File: src/rtl/aes_dec_pkg.sv
// Shared definitions for the AES decrypt round sequencer.
//   state_t          : sequencer FSM states
//   MEM_SEL_*        : owner codes for the shared statemt RAM ports
//   ROUNDS_10/12/14  : legal round counts
//   MAX_ROUNDS       : largest accepted round count
package aes_dec_pkg;

    localparam int RW         = 5;
    localparam int MAX_ROUNDS = 14;
    localparam int ROUNDS_10  = 10;
    localparam int ROUNDS_12  = 12;
    localparam int ROUNDS_14  = 14;

    localparam logic [1:0] MEM_SEL_ARK  = 2'd0;
    localparam logic [1:0] MEM_SEL_ISB  = 2'd1;
    localparam logic [1:0] MEM_SEL_IMC  = 2'd2;
    localparam logic [1:0] MEM_SEL_NONE = 2'd3;

    typedef enum logic [3:0] {
        S_IDLE,
        S_ARK_INIT,
        S_ISB,
        S_ARK,
        S_IMC,
        S_ISB_FIN,
        S_ARK_FIN,
        S_DONE,
        S_ERR
    } state_t;

endpackage

File: src/rtl/aes_dec_round_sequencer.sv
// Schedule controller for the AES decrypt datapath. Runs AddRoundKey (ARK),
// InvShiftRow+ByteSub (ISB) and InvMixColumn (IMC) in inverse-cipher order
// through their start/done handshakes, drives the ARK round index and selects
// the owner of the shared statemt RAM ports.
//
// Handshake: a kernel's start is held high for every cycle the sequencer sits
// in that kernel's issuing state; the kernel completes on the first rising
// edge at which its done is high (possibly the first cycle). done inputs of
// kernels that are not currently started are ignored.
//
// Ports:
//   ap_clk, ap_rst_n      clock, asynchronous active-low reset
//   ap_start, nb_rounds   block request and round count (10/12/14)
//   ap_done, ap_ready     one-cycle pulses when the block is finished
//   ap_idle               idle and no request pending
//   ap_err                one-cycle pulse when nb_rounds is rejected
//   ark_start/done, ark_n AddRoundKey handshake and round index
//   isb_start/done        InvShiftRow+ByteSub handshake
//   imc_start/done        InvMixColumn handshake
//   mem_sel               statemt owner: 0 ARK, 1 ISB, 2 IMC, 3 none
//   round                 current round counter (status)
module aes_dec_round_sequencer
    import aes_dec_pkg::*;
#(
    parameter int RW         = 5,
    parameter int MAX_ROUNDS = 14
) (
    input  logic          ap_clk,
    input  logic          ap_rst_n,
    input  logic          ap_start,
    input  logic [RW-1:0] nb_rounds,
    output logic          ap_done,
    output logic          ap_ready,
    output logic          ap_idle,
    output logic          ap_err,
    output logic          ark_start,
    input  logic          ark_done,
    output logic [RW-1:0] ark_n,
    output logic          isb_start,
    input  logic          isb_done,
    output logic          imc_start,
    input  logic          imc_done,
    output logic [1:0]    mem_sel,
    output logic [RW-1:0] round
);

    state_t        state, state_nxt;
    logic [RW-1:0] round_q, round_nxt;
    logic [RW-1:0] nb_q, nb_nxt;
    logic [RW-1:0] ark_n_q, ark_n_nxt;
    logic          legal;

    assign legal = (nb_rounds <= RW'(MAX_ROUNDS)) &&
                   ((nb_rounds == RW'(ROUNDS_10)) ||
                    (nb_rounds == RW'(ROUNDS_12)) ||
                    (nb_rounds == RW'(ROUNDS_14)));

    always_ff @(posedge ap_clk or negedge ap_rst_n) begin
        if (!ap_rst_n) begin
            state   <= S_IDLE;
            round_q <= '0;
            nb_q    <= '0;
            ark_n_q <= '0;
        end else begin
            state   <= state_nxt;
            round_q <= round_nxt;
            nb_q    <= nb_nxt;
            ark_n_q <= ark_n_nxt;
        end
    end

    always_comb begin
        state_nxt = state;
        round_nxt = round_q;
        nb_nxt    = nb_q;
        ark_n_nxt = ark_n_q;   // ark_n holds outside the ARK states
        ap_done   = 1'b0;
        ap_ready  = 1'b0;
        ap_idle   = 1'b0;
        ap_err    = 1'b0;
        ark_start = 1'b0;
        isb_start = 1'b0;
        imc_start = 1'b0;
        mem_sel   = MEM_SEL_NONE;
        case (state)
            S_IDLE: begin
                ap_idle = !ap_start;
                if (ap_start) begin
                    if (legal) begin
                        nb_nxt    = nb_rounds;
                        round_nxt = nb_rounds;
                        state_nxt = S_ARK_INIT;
                    end else begin
                        state_nxt = S_ERR;
                    end
                end
            end
            S_ARK_INIT: begin
                ark_start = 1'b1;
                mem_sel   = MEM_SEL_ARK;
                ark_n_nxt = nb_q;
                if (ark_done) begin
                    if (round_q != '0) round_nxt = round_q - 1'b1;
                    state_nxt = S_ISB;
                end
            end
            S_ISB: begin
                isb_start = 1'b1;
                mem_sel   = MEM_SEL_ISB;
                if (isb_done) state_nxt = S_ARK;
            end
            S_ARK: begin
                ark_start = 1'b1;
                mem_sel   = MEM_SEL_ARK;
                ark_n_nxt = round_q;
                if (ark_done) state_nxt = S_IMC;
            end
            S_IMC: begin
                imc_start = 1'b1;
                mem_sel   = MEM_SEL_IMC;
                if (imc_done) begin
                    // Round 1 is the last full round; the final round skips IMC.
                    if (round_q > RW'(1)) begin
                        round_nxt = round_q - 1'b1;
                        state_nxt = S_ISB;
                    end else begin
                        round_nxt = '0;
                        state_nxt = S_ISB_FIN;
                    end
                end
            end
            S_ISB_FIN: begin
                isb_start = 1'b1;
                mem_sel   = MEM_SEL_ISB;
                if (isb_done) state_nxt = S_ARK_FIN;
            end
            S_ARK_FIN: begin
                ark_start = 1'b1;
                mem_sel   = MEM_SEL_ARK;
                ark_n_nxt = '0;
                if (ark_done) state_nxt = S_DONE;
            end
            S_DONE: begin
                ap_done   = 1'b1;
                ap_ready  = 1'b1;
                state_nxt = S_IDLE;
            end
            S_ERR: begin
                ap_err    = 1'b1;
                state_nxt = S_IDLE;
            end
            default: begin
                state_nxt = S_IDLE;
                round_nxt = '0;
                nb_nxt    = '0;
                ark_n_nxt = '0;
            end
        endcase
    end

    assign ark_n = ark_n_nxt;
    assign round = round_q;

endmodule

File: config.mk
export PLATFORM = asap7
export DESIGN_NAME = aes_dec_round_sequencer
export DESIGN_NICKNAME = d
export VERILOG_FILES = /design/src/rtl/aes_dec_pkg.sv /design/src/rtl/aes_dec_round_sequencer.sv
export SDC_FILE = /design/constraint.sdc
export NUM_CORES = 1
export LEC_CHECK = 0
export ABC_AREA = 1
export BUFFER_PORTS_ARGS = -buffer_cell BUFx4_ASAP7_75t_R
export CORE_ASPECT_RATIO = 1.1
export CORE_MARGIN = 1
export CORE_UTILIZATION = 57
export CORNER = BC
export DETAILED_ROUTE_END_ITERATION = 10
export GPL_TIMING_DRIVEN = 1
export PLACE_DENSITY = 0.81
export SLEW_MARGIN = 25
export SYNTH_ARGS = -nofsm -noshare
export SYNTH_HDL_FRONTEND = slang
export SYNTH_SLANG_ARGS = --single-unit
File: constraint.sdc
# times in ps, capacitances in fF
create_clock -name ap_clk -period 240 [get_ports ap_clk]
set_input_delay 0 -clock ap_clk [delete_from_list [all_inputs] [get_ports ap_clk]]
set_output_delay 0 -clock ap_clk [all_outputs]
set_load 1 [all_outputs]
==> impl_metrics.py, run 1 <==
metrics = {
    "cts": {
        "path_clk_slew_ps": 26,
        "htreeDepth": 1,
        "cts_buffers": 3,
        "worstSkewPairLatency_ps": 35,
        "cts.sinks": 19,
        "clockBufferDepth": 2,
        "ctsRootBufferMaster": "BUFx2",
        "cts_tree": "done",
        "ctsResizeCount": 0,
    },
    "layout": {
        "n_antenna_cell": 0,
        "nets": 262,
        "nFillCells": 203,
        "seq_area_um2": 7.20,
        "drive_gt1_share_pct": 40.0,
        "area_delta_synth_final_pct": 29.5,
        "final_common_cell": "BUFx4",
        "multi_input_area_um2": 14.7,
        "postLayoutCellArea_um2": 30.7,
        "fin_cells": 298,
        "layout_common_cells": "29 x BUFx4, 27 x OAI21x1, 23 x INVx1",
    },
    "floorplan": {
        "initial_core_util_pct": 59.9,
        "die_w_um": 8.15,
        "dieArea_um2": 71.4,
        "io_pins": 30,
        "rows": 24,
        "die_y_um": 8.76,
        "core_area_um2": 39.5,
    },
    "route": {
        "antenna_left": 0,
        "post_drt_wl_per_cell_um": 1.52,
        "drc_errors": 0,
        "dr.pass1.iters": 3,
        "finalWirelength_um": 454,
        "drt-initial-drc-count": 24,
        "vias": 1765,
        "routed_via_density": 5.92,
    },
    "grt": {
        "grt_pass1_wl_um": 742,
        "grt_pass1_vias": 1625,
        "grt_max_degree": 20,
        "grt_overflow": 0,
        "grtUsageTotal_pct": 8.14,
    },
    "logic_synthesis": {
        "synthArstFlopShare_pct": 100,
        "ys_seq_area_share_pct": 30.4,
        "yosys_most_used_dff": "DFFASRHQNx1",
        "synth_area_per_cell_um2": 0.132,
        "synthCells": 180,
        "yosys_warnings": 1,
        "synth_top_area_share_pct": 30.4,
        "synth_top_cells_by_area": "DFFASRHQNx1 30%, OAI21x1 13%, NOR2x1 7.8%",
        "synth-seq-cells": 19,
        "synth_top_area_cell": "DFFASRHQNx1",
        "synthesis.area_um2": 23.7,
        "synth.distinct_cells": 28,
    },
    "power_and_ir_drop": {
        "vdd_drop_max_v": 0.00626,
        "p_leak_nw": 17.2,
        "pwr_density_cell_mw_per_mm2": 34900,
        "total_power_mw": 1.07,
    },
    "worst_setup_path": {
        "startpoint_type": "flop",
        "worstRegToRegCells": 9,
        "path_max_fanout": 6,
        "rrSetupSlack_ps": 14,
        "r2r_end": "nb_q[2]",
        "worstPathRequired_ps": 240,
        "reg2reg_from": "state[1]",
        "path_class": "reg2out",
        "crit_arrival_ps": 233,
        "cp-end-kind": "primary output",
    },
    "hold_path": {
        "min_from": "ark_done",
        "whs_path_depth": 5,
        "min_path_type": "in2reg",
        "hold_end": "state[1]",
    },
    "status": {
        "status": "complete, no violations",
    },
    "placed_design": {
        "gp_congestion": 0.488,
        "place_area_um2": 28.9,
        "io_buffer_count": 29,
        "hpwl_um": 377,
        "dp.cells": 276,
    },
    "timing": {
        "relSlewSlack_pct": 78.3,
        "worst_slew_pin_slew_ps": 69.5,
        "max_freq_ghz": 4.30,
        "rsz0062_at_grt": "no",
        "hold_viol_final": 0,
        "setup_viol_count_final": 0,
        "hold_slack_ps": 6.26,
        "fin_setup_tns_ps": 0,
        "drv_slew": 0,
        "finClkSkew_ps": 3.26,
        "post-route-period-util_pct": 96.9,
        "period_minus_slack_ps": 233,
    },
    "run": {
        "cap_violations": 0,
    },
}
==> worst max-delay path, cell delays in order, from the launching register on <==
cell         delay, ps
DFFASRHQNx1         63
INVx2               18
NAND2x1             28
NOR2x2              18
BUFx3               23
AOI21x1             12
OAI21x1             11
BUFx4               22
==> power breakdown <==
part           switching (mW)  internal, mW  total, mW  leakage [nW]
Combinational           0.479         0.337      0.817          15.0
Clock                  0.0411        0.0198     0.0609         0.196
Sequential             0.0430         0.152      0.195          2.00
==> timing repair <==
item,in CTS,in global routing
setup buffers,2,7
endpoints found under the setup margin,5,5
hold buffers,9,0
pin swaps,1,1
gates cloned,0,0
endpoints found under the hold margin,28,0
==> cell usage after synthesis, types with 4 or more instances <==
library cell  number
OAI21x1           27
INVx1             23
NOR2x1            21
DFFASRHQNx1       19
NAND2x1           17
AOI21x1           10
AND2x2             9
NAND2x2            9
INVx2              7
NOR2x2             7
NOR3x1             5
AO21x1             4
OA21x2             4
==> registers in the layout, summed over array words and instances (netlist names) <==
| signal | flops |
|---|---|
| ark_n_q | 5 |
| nb_q | 5 |
| round | 5 |
| state | 4 |
==> metrics by stage <==
stage                     util [%]  setup slack (ps)
after global routing          77.6              1.00
final                         77.6              7.38
after floorplan                  -              32.8
after detailed placement      73.0              24.8
after CTS                     76.1              4.38
after global placement        73.0              28.4
==> how the worst max path moves through the flow <==
stage	from	to	slack, ps
after detailed placement	state[1]	round[0]	25
final	state[0]	ark_n[1]	7
after CTS	state[2]	ark_n[1]	4
after global placement	state[1]	round[1]	28
after floorplan	state[3]	round[0]	33
after global routing	state[0]	ark_n[0]	1
==> layout make-up <==
type,count,area share (%)
flip-flops and latches,19,23.5
well taps,48,4.56
multi-input cells,126,47.7
clock buffers,3,0.713
inverters,32,5.13
repair buffers,50,15.4
tie cells,19,2.71
clock inverters,1,0.285
==> metal layers <==
| metal | routed length [µm] | up-vias | GRT usage, % |
|---|---|---|---|
| M1 | - | 685 | - |
| M2 | 166 | 968 | 17.7 |
| M3 | 236 | 96 | 17.2 |
| M4 | 38 | 16 | 2.08 |
| M5 | 13 | 0 | 2.36 |
| M6 | 0 | 0 | 0 |
| M7 | 0 | - | 0 |
==> logic make-up (layout without fill, tap and decap cells) <==
logic type	after synthesis	after routing	synth area share [%]
other	1	19	0.185
AOI/OAI and AO/OA	48	48	23.4
DFF	19	19	30.4
xor gates and xnor gates	3	3	2.03
buffers and inverters	34	86	7.57
and+or+nand+nor	75	75	36.4
(Power assumes the default switching activity.)
==> inputs of run 2 (changes only) <==
- PLACE_DENSITY: 0.81 -> default
- PLACE_DENSITY_LB_ADDON: default -> 0.1
==> run 2 against run 1 <==
Against the previous run: via count down 3.4%; critical path depth stayed put; clock power decreased by 5.4%; count of clock-buffer cells in the layout is 1 higher; setup slack better by 3.8 ps; final cell count fell by 0.34%; non-clock buffer count decreased by 1; fmax rose by 1.6%; final area is 0.14% lower; combinational power about the same.
==> impl_metrics.py, run 2 (same netlist as run 1, synthesis figures left out) <==
metrics = {
    "status": {
        "status": "complete, no violations",
    },
    "worst_setup_path": {
        "crit_arrival_ps": 229,
        "crit_buf_inv": 2,
        "path_max_fanout": 7,
        "cp_slowest_cell": "DFFASRHQNx1",
        "path_depth": 7,
        "cp_cell_sequence": "NOR2x1, NAND2x2, BUFx3, NOR2x1, AOI21x1, OAI21x1, BUFx4",
        "slowest_delay_ps": 65,
        "critical_path.top_delay_family": "flip-flops",
        "startpoint_type": "flop",
        "worstRegToRegCells": 10,
        "cp_common_cell": "NOR2x1",
        "path_class": "reg2out",
        "worstPathRequired_ps": 240,
        "cp-end-kind": "primary output",
    },
    "grt": {
        "grt_pass1_vias": 1627,
        "grt_pass1_wl_um": 719,
        "grt_overflow": 0,
        "grt_max_degree": 20,
        "grtUsageTotal_pct": 7.71,
    },
    "route": {
        "m3_length_um": 222,
        "wl_m2_um": 163,
        "wl_m4_um": 36,
        "post_drt_wl_per_cell_um": 1.46,
        "dr.pass1.iters": 2,
        "routed_via_density": 5.74,
        "drt-initial-drc-count": 21,
        "finalWirelength_um": 434,
        "drc_errors": 0,
        "vias": 1705,
        "antenna_left": 0,
    },
    "hold_path": {
        "whs_path_depth": 5,
        "min_path_type": "in2reg",
    },
    "timing": {
        "worst_slew_pin_slew_ps": 66.3,
        "drv_slew": 0,
        "period_minus_slack_ps": 229,
        "hold_slack_ps": 8.30,
        "rsz0062_at_grt": "no",
        "max_freq_ghz": 4.37,
        "relSlewSlack_pct": 79.3,
        "fin_setup_tns_ps": 0,
        "finClkSkew_ps": 2.16,
        "post-route-period-util_pct": 95.4,
        "hold_viol_final": 0,
        "setup_viol_count_final": 0,
    },
    "layout": {
        "final_common_cell": "BUFx4",
        "nets": 261,
        "nFillCells": 206,
        "area_delta_synth_final_pct": 29.4,
        "drive_gt1_share_pct": 39.8,
        "layout_common_cells": "29 x BUFx4, 27 x OAI21x1, 23 x INVx1",
        "utilization_pct": 77.5,
        "n_antenna_cell": 0,
    },
    "cts": {
        "cts_buffers": 3,
        "htreeDepth": 1,
        "ctsResizeCount": 0,
        "path_clk_slew_ps": 23,
        "cts_tree": "done",
        "clockBufferDepth": 2,
        "ctsRootBufferMaster": "BUFx2",
        "cts.sinks": 19,
        "worstSkewPairLatency_ps": 33,
    },
    "run": {
        "cap_violations": 0,
    },
    "power_and_ir_drop": {
        "total_power_mw": 1.07,
        "vdd_drop_max_v": 0.00666,
        "p_leak_nw": 17.1,
        "pwr_density_cell_mw_per_mm2": 34900,
    },
    "placed_design": {
        "io_buffer_count": 29,
        "gp_congestion": 0.492,
        "hpwl_um": 361,
    },
    "floorplan": {
        "initial_core_util_pct": 59.9,
        "die_w_um": 8.15,
        "dieArea_um2": 71.4,
        "io_pins": 30,
        "rows": 24,
        "die_y_um": 8.76,
        "core_area_um2": 39.5,
    },
}
## run 2: cell count changes in the layout (fill, tap and decap cells not counted)
| cell | change |
|---|---|
| BUFx2 | +1 |
| BUFx3 | -2 |
| BUFx6f | +1 |
| INVx4 | -1 |
## run 2: layout make-up
class	count	area (µm²)	area share, %
multi-input cells	126	14.7	47.8
flip-flops and latches	19	7.20	23.5
repair buffers	49	4.69	15.3
inverters	32	1.57	5.14
well taps	48	1.40	4.57
tie cells	19	0.831	2.71
clock buffers	4	0.292	0.951
## run 2: path summary, 6_finish.rpt
| kind | start | endpoint | slack, ps |
|---|---|---|---|
| setup / recovery | state[1] | ark_n[1] | 11 |
| hold / removal | ark_done | state[0] | 8 |
| setup reg to reg | state[1] | nb_q[1] | 16 |
| hold reg to reg | ark_n_q[2] | ark_n_q[2] | 37 |
| max in group asynchronous | ap_rst_n | state[1] | 216 |
| min in group asynchronous | ap_rst_n | ark_n_q[1] | 10 |
## run 2: repair_timing
action | CTS | global route
setup endpoints to repair | 1 | 5
setup buffers | 0 | 8
hold endpoints to repair | 28 | 0
pin swaps | 1 | 2
hold buffers | 9 | 0
## run 2: worst reg2reg max path: stages (launching register included)
cell and delay (ps):
DFFASRHQNx1 66, BUFx3 24, NAND2x2 13, BUFx6f 20
NAND2x1 11, INVx2 11, NOR2x1 10, AND2x4 18
NAND2x2 17, NAND2x1 14, OAI21x1 7
## run 2: per-layer routing
layer  global-route usage [%]  share of wire (%)  up-vias
M1                          -                  -      683
M2                       17.9                 38      926
M3                       15.4                 51       82
M4                       2.20                8.3       14
M5                       1.93                2.5        0
M6                          0                  0        0
M7                          0                  0        -
## run 2: stage by stage
stage               cells  setup WS, ps  area [µm²]
floorplan             198          32.8        24.5
global placement      276          29.1        28.9
detailed placement    276          24.4        28.9
CTS                   289         0.951        29.8
global route          297          2.54        30.6
finish                297          11.2        30.6
## run 2: power by group
group	leakage (nW)	internal, mW	switching, mW
Sequential	2.00	0.152	0.0435
Clock	0.174	0.0223	0.0353
Combinational	14.9	0.342	0.476
Total	17.1	0.516	0.555
==> inputs of run 3 (changes only) <==
- CORE_UTILIZATION: 57 -> 60
- clock period: 240 -> 265 ps (I/O delays scaled with it)
==> run 3 against run 2 <==
Against the previous run: sequential power decreased by 7%; count of clock-buffer cells in the layout stayed put; clock skew is 1.3 ps higher; setup slack improved by 11 ps; final area shrank 3.0%; die area is 3.8% lower; sequential share of layout area rose by 0.73 points; first-iteration DRC count is 38% lower; global-route usage up 0.56 points; final cell count fell by 3.7%; routed wire length shrank 0.46%; critical path type unchanged; critical endpoint is now ark_n[4].
==> impl_metrics.py, run 3 (same netlist as run 1, synthesis figures left out) <==
metrics = {
    "worst_setup_path": {
        "cp-end-kind": "primary output",
        "crit_buf_inv": 2,
        "cp_cell_sequence": "NAND2x2, INVx4, NAND2x2, NOR2x1, AOI21x1, OAI21x1, BUFx4",
        "cp_common_cell": "NAND2x2",
        "slowest_delay_ps": 67,
        "crit_arrival_ps": 243,
        "cp_slowest_cell": "DFFASRHQNx1",
        "startpoint_type": "flop",
        "critical_path.top_delay_family": "simple AND/OR/NAND/NOR gates",
        "path_max_fanout": 8,
        "path_class": "reg2out",
        "worstPathRequired_ps": 265,
    },
    "cts": {
        "ctsRootBufferMaster": "BUFx2",
        "htreeDepth": 1,
        "clockBufferDepth": 2,
        "cts_tree": "done",
        "cts_setup_buffers": 0,
        "worstSkewPairLatency_ps": 34,
        "cts_buffers": 3,
        "ctsResizeCount": 0,
        "cts.sinks": 19,
        "hold_buffers": 9,
        "path_clk_slew_ps": 26,
    },
    "timing": {
        "max_freq_ghz": 4.12,
        "fin_setup_tns_ps": 0,
        "drv_slew": 0,
        "hold_viol_final": 0,
        "period_minus_slack_ps": 243,
        "post-route-period-util_pct": 91.7,
        "worst_slack_ps": 22.1,
        "worst_slew_pin_slew_ps": 67.6,
        "setup_viol_count_final": 0,
        "rsz0062_at_grt": "no",
        "relSlewSlack_pct": 78.9,
        "finClkSkew_ps": 3.51,
    },
    "grt": {
        "grt_pass1_vias": 1641,
        "grt_overflow": 0,
        "grt_max_degree": 20,
        "grtUsageTotal_pct": 8.27,
        "grt_pass1_wl_um": 744,
    },
    "layout": {
        "n_antenna_cell": 0,
        "drive_gt1_share_pct": 37.0,
        "utilization_pct": 77.2,
        "nets": 250,
        "final_common_cell": "BUFx4",
        "postLayoutCellArea_um2": 29.7,
        "layout_common_cells": "29 x BUFx4, 27 x OAI21x1, 23 x INVx1",
        "area_delta_synth_final_pct": 25.5,
    },
    "floorplan": {
        "io_pins": 30,
        "die_y_um": 8.59,
        "core_area_um2": 38.5,
        "rows": 24,
        "die_w_um": 7.99,
        "initial_core_util_pct": 61.6,
        "dieArea_um2": 68.6,
    },
    "placed_design": {
        "hpwl_um": 371,
        "io_buffer_count": 29,
        "place_area_um2": 28.6,
        "gp_congestion": 0.511,
        "pre_cts_ws_ps": 44.0,
    },
    "hold_path": {
        "min_path_type": "in2reg",
    },
    "power_and_ir_drop": {
        "swShare_pct": 52.8,
        "power.share.sequential_pct": 19.4,
        "p_leak_nw": 16.3,
        "pwr_density_cell_mw_per_mm2": 31500,
        "clkPwrFrac_pct": 8.1,
        "vdd_drop_max_v": 0.00494,
        "p_int_mw": 0.442,
        "p_comb_share_pct": 72.5,
        "p_switching_mw": 0.494,
    },
    "route": {
        "vias": 1686,
        "drt-initial-drc-count": 13,
        "drc_errors": 0,
        "dr.pass1.iters": 2,
        "routed_via_density": 5.90,
        "antenna_left": 0,
        "post_drt_wl_per_cell_um": 1.51,
        "finalWirelength_um": 432,
    },
    "status": {
        "status": "complete, no violations",
    },
    "run": {
        "cap_violations": 0,
    },
}
[run 3: layout make-up]
cell class / instances / area (µm²)
fillers: 203 / 8.76
tie cells: 19 / 0.831
clock buffers: 4 / 0.452
flip-flops and latches: 19 / 7.20
inverters: 32 / 1.57
multi-input cells: 126 / 14.7
repair buffers: 38 / 3.62
well taps: 48 / 1.40
[run 3: final timing paths]
kind	startpoint	endpoint	slack (ps)	cells after the start
max	state[3]	ark_n[4]	22	7
max reg2reg	state[3]	state[1]	39	8
min in group asynchronous	ap_rst_n	round[1]	9	4
max in group asynchronous	ap_rst_n	state[1]	242	4
min	nb_rounds[4]	round[4]	7	5
min reg2reg	ark_n_q[0]	ark_n_q[0]	37	1
[run 3: per-layer routing]
metal	global-route usage, %	vias to the layer above	routed length, µm
M7	0	-	0
M6	0	0	0
M5	2.73	0	13
M4	1.72	15	35
M3	17.1	78	221
M2	18.4	932	161
M1	-	661	-
[run 3: stage by stage]
stage          power [mW]  hold WS [ps]  instances
2_1_floorplan       0.738         -16.9        198
3_3_place_gp        0.851          9.58        273
3_5_place_dp        0.861          9.39        273
4_1_cts             0.938          5.96        286
5_1_grt             0.970          7.04        286
6_report            0.936          6.81        286
[run 3: worst register-to-register path, stage delays in order, from the launching register on]
cell	delay, ps
DFFASRHQNx1	67
NAND2x2	42
INVx4	16
NAND2x2	21
AO21x2	25
NAND2x2	13
INVx3	9
NAND2x2	11
OAI21x1	11
[run 3: power groups by stage]
stage | sequential (mW) | clock [mW] | combinational, mW
3_5_place_dp | 0.185 | 0 | 0.676
3_3_place_gp | 0.184 | 0 | 0.668
4_1_cts | 0.182 | 0.0757 | 0.680
5_1_grt | 0.185 | 0.0783 | 0.707
2_1_floorplan | 0.175 | 0 | 0.563
6_report | 0.182 | 0.0757 | 0.679
